<file path="src/rtl/serial_add_sub.sv">
// Bit-serial adder/subtractor: one full-adder cell reused LSB-first over WIDTH cycles.
// Results only update on completion, so sum/cout/overflow never show partial values.

module fa_cell (
    input  logic x,
    input  logic y,
    input  logic ci,
    output logic s,
    output logic co
);
    assign s  = x ^ y ^ ci;
    assign co = (x & y) | (x & ci) | (y & ci);
endmodule

module serial_add_sub #(
    parameter int WIDTH = 8
) (
    input  logic             clk,
    input  logic             rst,
    input  logic             start,
    input  logic             sub,
    input  logic [WIDTH-1:0] a,
    input  logic [WIDTH-1:0] b,
    output logic             busy,
    output logic             done,
    output logic [WIDTH-1:0] sum,
    output logic             cout,
    output logic             overflow
);
    localparam int            CW   = $clog2(WIDTH);
    localparam logic [CW-1:0] LAST = CW'(WIDTH - 1);

    typedef enum logic [1:0] {IDLE, ADD, DONE} state_t;

    state_t           state, state_nxt;
    logic [WIDTH-1:0] a_q, b_q;
    logic [WIDTH-2:0] sh_q;
    logic [WIDTH-1:0] shifted;
    logic [CW-1:0]    cnt;
    logic             carry_q;
    logic             bit_s, bit_c;

    fa_cell u_fa (
        .x  (a_q[cnt]),
        .y  (b_q[cnt]),
        .ci (carry_q),
        .s  (bit_s),
        .co (bit_c)
    );

    // New bit enters at the top; after WIDTH shifts bit 0 has reached the LSB.
    assign shifted = {bit_s, sh_q};

    always_ff @(posedge clk or posedge rst) begin
        if (rst) state <= IDLE;
        else     state <= state_nxt;
    end

    always_comb begin
        state_nxt = state;
        case (state)
            IDLE:    if (start) state_nxt = ADD;
            ADD:     if (cnt == LAST) state_nxt = DONE;
            DONE:    state_nxt = IDLE;
            default: state_nxt = IDLE;
        endcase
    end

    always_ff @(posedge clk or posedge rst) begin
        if (rst) begin
            a_q      <= '0;
            b_q      <= '0;
            sh_q     <= '0;
            cnt      <= '0;
            carry_q  <= 1'b0;
            sum      <= '0;
            cout     <= 1'b0;
            overflow <= 1'b0;
        end else begin
            if (state == IDLE && start) begin
                // Subtraction as a + ~b + 1: invert b and seed the carry.
                a_q     <= a;
                b_q     <= b ^ {WIDTH{sub}};
                carry_q <= sub;
                cnt     <= '0;
            end else if (state == ADD) begin
                sh_q    <= shifted[WIDTH-1:1];
                carry_q <= bit_c;
                cnt     <= cnt + CW'(1);
                if (cnt == LAST) begin
                    sum      <= shifted;
                    cout     <= bit_c;
                    overflow <= carry_q ^ bit_c;
                end
            end
        end
    end

    assign busy = (state != IDLE);
    assign done = (state == DONE);
endmodule

</file>
<file path="config.mk">
export PLATFORM = asap7
export DESIGN_NAME = serial_add_sub
export DESIGN_NICKNAME = d
export VERILOG_FILES = /design/src/rtl/serial_add_sub.sv
export SDC_FILE = /design/constraint.sdc
export NUM_CORES = 1
export LEC_CHECK = 0
export ABC_AREA = 0
export BUFFER_PORTS_ARGS = -buffer_cell BUFx2_ASAP7_75t_R
export CAP_MARGIN = 10
export CORE_MARGIN = 1
export CORE_UTILIZATION = 30
export CORNER = BC
export DETAILED_ROUTE_END_ITERATION = 8
export HOLD_SLACK_MARGIN = 3.0
export PLACE_DENSITY_LB_ADDON = 0.12
export SYNTH_ARGS = -nofsm -noshare
export SYNTH_HDL_FRONTEND = slang
export SYNTH_SLANG_ARGS = --single-unit
</file>
<file path="constraint.sdc">
# times in ps, capacitances in fF
create_clock -name clk -period 730 [get_ports clk]
set_clock_uncertainty 15 [all_clocks]
set_input_delay 73 -clock clk [delete_from_list [all_inputs] [get_ports clk]]
set_output_delay 73 -clock clk [all_outputs]
set_load 0.5 [all_outputs]
</file>
Yosys cells after proc, flatten, opt, wreduce, memory -nomap -nowiden
Cells that the tools add are included.

Input port bits: 20. Output and inout port bits: 12. Flip-flop bits (word level): 39.

$lt $le $gt $ge: 1. Mux-type cells: 11. Bitwise logic cells: 10. Equal/unequal tests: 5. $add $sub $neg: 1. Reduce and logical (&&, ||, !) cells: 7.

Operator list (number): bitwise XOR 8 bit (1); binary-select mux 1 bit (select 3 bit) (2); 2-to-1 mux 3 bit (2); < comparator 3 x 4 -> 1 bit (second input constant) (1); 2-to-1 mux 1 bit (4); 2-to-1 mux 2 bit (2); inequality test 2 bit (second input constant) (2); one-hot mux 2 bit (2 select lines) (1); AND reduction 2 bit (2); nonzero test 2 bit (2); adder 3 x 1 -> 3 bit (second input constant) (1); AND 1 bit (3); == test 3 bit (second input constant) (1); AND reduction 3 bit (1); bitwise XOR 1 bit (3); == test 2 x 1 -> 1 bit (second input constant) (1); == test 2 bit (second input constant) (1); zero test 2 bit (1); OR 1 bit (2); logical AND 1 bit (1); NOT 1 bit (1).

Longest topological paths before layout
Gate-level depths: netlist of the first run.

Word-level depth: 7. Mapped depth: 9.

By module
Synthesis of the first run repeated with hierarchy kept, for this count alone.

Cells, all modules: 195. Area total of the unflattened synthesis: 29.204 um2.

Modules (own cells, without submodules): serial_add_sub (cells each 192, seq. area each 14.784 um2, instances 1, area each 28.854 um2); fa_cell (cells each 3, seq. area each 0.000 um2, instances 1, area each 0.350 um2).

Worst setup path after synthesis of the first run
Ideal clock, no wire load.

Path kind: reg-to-reg. Start point: register cnt[0]. End point: register overflow. Slack: 480.6 ps. Stages on the path, launching flop included: 10. Path buffers: 1. Setup time: 14.6 ps. Arrival time: 219.7 ps. Cell sequence: DFFASRHQNx1 > BUFx6f > INVx1 > AND2x2 > OA211x2 > OR4x1 > FAx1 > XNOR2x2 > NAND2x1 > OA21x2.

Word-level cells in the longest chain between the ends: 6. Elaborated cells between the ends (all ways): 12.

RTL lines: start, declared (line 39) `logic [CW-1:0] cnt;`; start signal, assigned (line 89) `cnt <= cnt + CW'(1);`; binary-select mux 1 bit (select 3 bit), on equally long branches (line 44, 45); 2-to-1 mux 1 bit, on equally long branches (line 44, 45); AND 1 bit (line 12) `assign co = (x & y) | (x & ci) | (y & ci);`; OR 1 bit (2 in a row) (line 12); bitwise XOR 1 bit (line 93) `overflow <= carry_q ^ bit_c;`; end signal, assigned (line 93); end, declared (line 28) `output logic overflow`.

Several ways; a longest one is shown, not always the timed one. The select of a mux whose other input is x is not followed. A chain may end at the register's enable or synchronous reset.

Final worst setup path of the first run
Start point: register cnt[1]. End point: register sum[7].

Word-level cells in the longest chain between the ends: 4. Elaborated cells between the ends (all ways): 8.

RTL lines: binary-select mux 1 bit (select 3 bit), on equally long branches (line 44, 45); 2-to-1 mux 1 bit, on equally long branches (line 44, 45); bitwise XOR 1 bit (2 in a row) (line 11) `assign s = x ^ y ^ ci;`; end signal, assigned (line 91) `sum <= shifted;`; end, declared (line 26) `output logic [WIDTH-1:0] sum,`.

Several ways; a longest one is shown, not always the timed one. The select of a mux whose other input is x is not followed.

==> results.md, run 1 <==
* Outcome: finished, final reports clean
* Die H at 11.9 um
* CP Launch Type: flip-flop
* WL/cell at 1.53 um
* Setup Buffers After CTS at 0
* Setup ws final at 428 ps
* GPL Wtd Cong at 0.549
* Clk sinks at 39
* Mapped Cells at 194
* Global Route Usage Sum at 4.67%
* Worst path max stage delay at 74 ps
* Setup TNS at 0 ps
* Power Total at 0.422 mW
* TritonCTS clock tree: done
* Slew Limit Headroom at 55.1%
* Hold WS at 26.5 ps
* I/O pin count at 32
* First-pass GRT wire length at 822 um
* Site Rows at 36
* Final-report hold violation count at 0
* # nets final at 283
* Die area at 141 um2
* Syn Area/Cell at 0.151 um2
* Final period utilization at 41.4%
* VDD IR-drop max at 2010 uV
* Overflow after GRT at 0
* Dpl cells at 325
* Sw Ratio at 35.7%
* H-tree depth at 2
* HP Class: flip-flop to flip-flop
* Slowest cell on crit path: DFFASRHQNx1
* Unrepaired setup endpoints after global routing: false
* Count of pins over their slew limit at 0
* Fmax at 3.31 GHz
* Crit path time final at 302 ps
* Number of detailed-route iterations in the first pass at 2
* Clock Latency Late Sink at 39 ps
* Largest net degree at the start of global routing at 40
* Crit-path cells: INVx1 > NAND2x1 > OA211x2 > OR4x1 > FAx1 > NAND2x1 > OA21x2
* Fin util at 37.0%
* Seq/Total Area, Yosys at 50.4%
* Crit path required time at 741 ps
* Total CTS buffers at 5
* Routed Antenna Nets at 0
* Dpl cell area at 34.2 um2
* Seq pwr share at 41.7%
* Cts repair resizes at 0
* Core Area at 95.5 um2
* P_leak at 17.4 nW
* Vias per inst at 5.55
* Most used cell, CP: NAND2x1
* Vias in the first global route at 1660
* # diodes at 0
* Worst-Margin Slew at 144 ps
* Post-Layout Cell Count at 335
* Int Pwr at 0.271 mW
* Crit end category: flip-flop
* Hpwl dp at 373 um
* WS Path Type: flip-flop to flip-flop
* Buf+Inv Stages, Crit Path at 1
* Die Span X at 11.9 um
* Synth Register Bits at 39
* Hold-fix buffers, CTS at 0
* P&R area growth vs syn at 20.5%
* Arrival @ worst endpoint at 313 ps
* Setup violations, final at 0
* Max-Cap Viols at 0
* Power per Cell Area at 11900 nW/um2
* Delay-heaviest family, CP: flip-flops
* Vias at 1859
* Synth warn at 1
* First DRT Iteration DRCs at 30
* Cell area after synthesis at 29.3 um2
* Synth cell types at 26
* Routed WL at 514 um
* Worst-path fanout max at 12
* Dpl ws at 433 ps
* Clock share of power at 11.3%
* Share of cells above drive strength 1 at 37.6%
* Root buffer cell: BUFx2
* Remaining DRCs at 0
* Clock slew at reported path FFs at 26 ps
* Fin area at 35.3 um2
* Power share of the combinational group at 47.0%
* Initial core utilization at 30.7%
* Clock Tree Buf Depth at 2
* Net Sw Power at 0.151 mW
* # port buffers at 31
[worst reg2reg max path, stage by stage, from the launching register on]
cell,delay (ps)
DFFASRHQNx1,74
INVx1,44
NAND2x1,9
OA211x2,26
OR4x1,32
FAx1,56
NAND2x1,17
OA21x2,17
[metal layers]
metal	routed length (um)	part of all wire, %	global-route usage [%]	vias up
M1	-	-	-	714
M2	229	45	11.5	1055
M3	232	45	8.40	69
M4	32	6.2	1.56	21
M5	20	3.9	1.59	0
M6	0	0	0	0
M7	0	0	0	-
[synth_stat cells (all sizes together)]
| library cell | n | share of area, % |
|---|---|---|
| AND3 | 11 | 3.3 |
| AO221 | 1 | 0.50 |
| OA211 | 8 | 3.2 |
| TIEHI | 1 | 0.15 |
| INV | 26 | 4.1 |
| OR2 | 5 | 1.5 |
| OA21 | 27 | 9.4 |
| OR3 | 2 | 0.65 |
| NAND2 | 32 | 9.7 |
| NAND3 | 1 | 0.55 |
| BUF | 10 | 3.9 |
| AND2 | 5 | 1.5 |
| XNOR2 | 5 | 2.7 |
| NOR2 | 3 | 0.90 |
| AOI21 | 7 | 2.8 |
| XOR2 | 4 | 2.2 |
| DFFASRHQN | 39 | 50 |
| FA | 1 | 0.70 |
| OR4 | 2 | 0.70 |
| AO21 | 4 | 1.2 |
[cells in the final DEF, fill, tap and decap left out]
cell / n
BUFx6f: 1
OR3x1: 1
BUFx2: 38
TIEHIx1: 39
DFFASRHQNx1: 39
AOI21x1: 7
INVx2: 1
XOR2x2: 4
INVx1: 24
XNOR2x2: 5
NAND2x1: 31
AO21x1: 4
NOR2x1: 3
AND2x2: 5
OR4x1: 2
OR3x2: 1
NAND3x1: 1
OA21x2: 27
BUFx12: 2
NAND2x2: 1
INVx4: 1
FAx1: 1
OA211x2: 8
OR2x2: 5
AND3x1: 11
AO221x1: 1
[final timing paths]
check / from / end / slack (ps) / cells past startpoint
setup / recovery: cnt[1]$_DFFE_PP0P_ / sum[7]$_DFFE_PP0P_ / 428 / 7
min in group asynchronous: rst / state[0]$_DFFE_PP0P_ / 30 / 2
hold / removal: sh_q[0]$_DFFE_PP0P_ / sh_q[0]$_DFFE_PP0P_ / 27 / 1
max in group asynchronous: rst / b_q[3]$_DFFE_PP0P_ / 592 / 4
setup reg to reg: cnt[1]$_DFFE_PP0P_ / sum[7]$_DFFE_PP0P_ / 428 / 7
hold reg to reg: sh_q[0]$_DFFE_PP0P_ / sh_q[0]$_DFFE_PP0P_ / 27 / 1
[power by group through the flow]
stage | logic (mW) | clock network (mW) | registers, mW
floorplan | 0.187 | 0 | 0.168
global placement | 0.199 | 0 | 0.180
detailed placement | 0.199 | 0 | 0.180
CTS | 0.200 | 0.0488 | 0.177
global route | 0.210 | 0.0508 | 0.179
finish | 0.198 | 0.0477 | 0.176
[logic make-up after synthesis]
logic type	share of synthesized area, %
other cells	0.149
simple gates	18.8
compound gates	17.1
flops	50.4
xor+xnor	4.92
buf+inv	7.96
fa+ha+maj	0.696
[layout make-up]
| type | instances | area (um2) |
|---|---|---|
| clock buffer | 8 | 0.744 |
| fill | 521 | 60.2 |
| inverter | 26 | 1.20 |
| multi-input combinational | 118 | 12.2 |
| sequential | 39 | 14.8 |
| tap | 72 | 2.10 |
| tie | 39 | 1.71 |
| timing repair buffer | 33 | 2.64 |
[sequential cells by signal, summed over array words and instances (netlist names)]
register / count
a_q: 8
b_q: 8
sum: 8
sh_q: 7
cnt: 3
state: 2
carry_q: 1
cout: 1
overflow: 1
No activity file was read; power rests on OpenSTA's default activity.
==> run 2: changes to the inputs <==
==> constraint.sdc (replaced) <==
# times in ps, capacitances in fF
create_clock -name clk -period 265 [get_ports clk]
set_clock_uncertainty 15 [all_clocks]
set_input_delay 26.5 -clock clk [delete_from_list [all_inputs] [get_ports clk]]
set_output_delay 26.5 -clock clk [all_outputs]
set_load 0.5 [all_outputs]
==> results.md, run 2 (synthesis results as in run 1) <==
* M3 WL at 226 um
* Worst-Margin Slew at 127 ps
* Buf+Inv Stages, Crit Path at 1
* Clock slew at reported path FFs at 29 ps
* Commonest cells after routing, fill and taps aside: BUFx2, DFFASRHQNx1, TIEHIx1, NAND2x1, OA21x2
* Initial core utilization at 30.7%
* Arrival @ worst endpoint at 264 ps
* Vias at 1946
* Share of cells above drive strength 1 at 43.8%
* Hpwl dp at 368 um
* Crit end category: flip-flop
* Vias per inst at 5.35
* VDD IR-drop max at 5030 uV
* Routed WL at 501 um
* Remaining DRCs at 0
* Cts repair resizes at 0
* Hold WS at 6.22 ps
* Max-Cap Viols at 0
* Delay-heaviest family, CP: simple AND/OR/NAND/NOR gates
* WL/cell at 1.38 um
* Routed Antenna Nets at 0
* I/O pin count at 32
* Total CTS buffers at 5
* Largest regs: a_q x8, b_q x8, sum x8
* Fmax at 3.98 GHz
* First DRT Iteration DRCs at 49
* Clk sinks at 39
* Final-report hold violation count at 0
* Unrepaired setup endpoints after global routing: false
* TritonCTS clock tree: done
* Site Rows at 36
* Clock Latency Late Sink at 40 ps
* Slew Limit Headroom at 60.5%
* GPL Wtd Cong at 0.545
* Count of pins over their slew limit at 0
* Final period utilization at 94.7%
* Crit path required time at 278 ps
* Setup Buffers After CTS at 0
* Outcome: finished, final reports clean
* P&R area growth vs syn at 26.7%
* Worst path max stage delay at 55 ps
* Largest net degree at the start of global routing at 22
* Slowest cell on crit path: DFFASRHQNx1
* CP Launch Type: flip-flop
* Global Route Usage Sum at 4.67%
* DR WL M4 at 29 um
* # diodes at 0
* Core Area at 95.5 um2
* WS Path Type: flip-flop to flip-flop
* Die Span X at 11.9 um
* Root buffer cell: BUFx2
* # port buffers at 31
* Setup violations, final at 0
* HP Class: primary input to async pin
* Clock Tree Buf Depth at 2
* Setup TNS at 0 ps
* Hold-fix buffers, CTS at 23
* Crit-path cells: INVx1 > AND2x2 > OA211x2 > OR4x1 > FAx1 > XNOR2x2 > NAND2x1 > OA21x2
* M2 WL at 224 um
* Worst-path fanout max at 5
* Die H at 11.9 um
* Crit path time final at 251 ps
* First-pass GRT wire length at 824 um
* Most common cell after layout, fill and taps aside: BUFx2
* Vias in the first global route at 1809
* Number of detailed-route iterations in the first pass at 4
* P_leak at 18.5 nW
* Overflow after GRT at 0
* Die area at 141 um2
* H-tree depth at 2
* Power per Cell Area at 31400 nW/um2
* # nets final at 312
==> run 2: cell type report <==
cell class              instances  area, um2
fillers                       501       58.4
flip-flops and latches         39       14.8
multi-input cells             118       12.2
repair buffers                 62       4.62
well taps                      72       2.10
tie cells                      39       1.71
inverters                      26       1.20
clock buffers                   6      0.437
clock inverters                 2      0.146
==> run 2: power by group <==
part           switching, mW  internal [mW]  total, mW
Sequential            0.0775          0.391      0.469
Clock                 0.0752         0.0345      0.110
Combinational          0.270          0.319      0.589
Total                  0.423          0.744       1.17
==> run 2: final timing paths <==
check / start / endpoint / slack (ps) / cells after the start
setup / recovery: cnt[0]$_DFFE_PP0P_ / overflow$_DFFE_PP0P_ / 14 / 8
hold / removal: rst / state[1]$_DFFE_PP0P_ / 6 / 3
setup reg to reg: cnt[0]$_DFFE_PP0P_ / overflow$_DFFE_PP0P_ / 14 / 8
hold reg to reg: sh_q[0]$_DFFE_PP0P_ / sh_q[0]$_DFFE_PP0P_ / 26 / 1
max in group asynchronous: rst / b_q[2]$_DFFE_PP0P_ / 159 / 4
min in group clk: a[2] / a_q[2]$_DFFE_PP0P_ / 6 / 4
==> run 2: tightest hold or removal path: cells and delay by family <==
kind                   cells  cell delay, ps
buffers and inverters      3              68
==> run 2: per-stage QoR <==
stage	setup slack (ps)	power, mW	util (%)	instance area, um2	std cells
floorplan	15.6	0.978	-	31.0	232
global placement	20.1	1.06	36.4	34.8	332
detailed placement	16.2	1.06	36.4	34.8	332
CTS	12.5	1.18	38.8	37.1	363
global route	6.58	1.22	38.9	37.1	364
finish	14.0	1.17	38.9	37.1	364
==> run 2: per-layer routing <==
metal / up-vias / part of all wire, % / GRT usage [%]
M1: 772 / - / -
M2: 1091 / 45 / 11.1
M3: 61 / 45 / 8.49
M4: 22 / 5.8 / 1.74
M5: 0 / 4.0 / 1.80
M6: 0 / 0 / 0
M7: - / 0 / 0
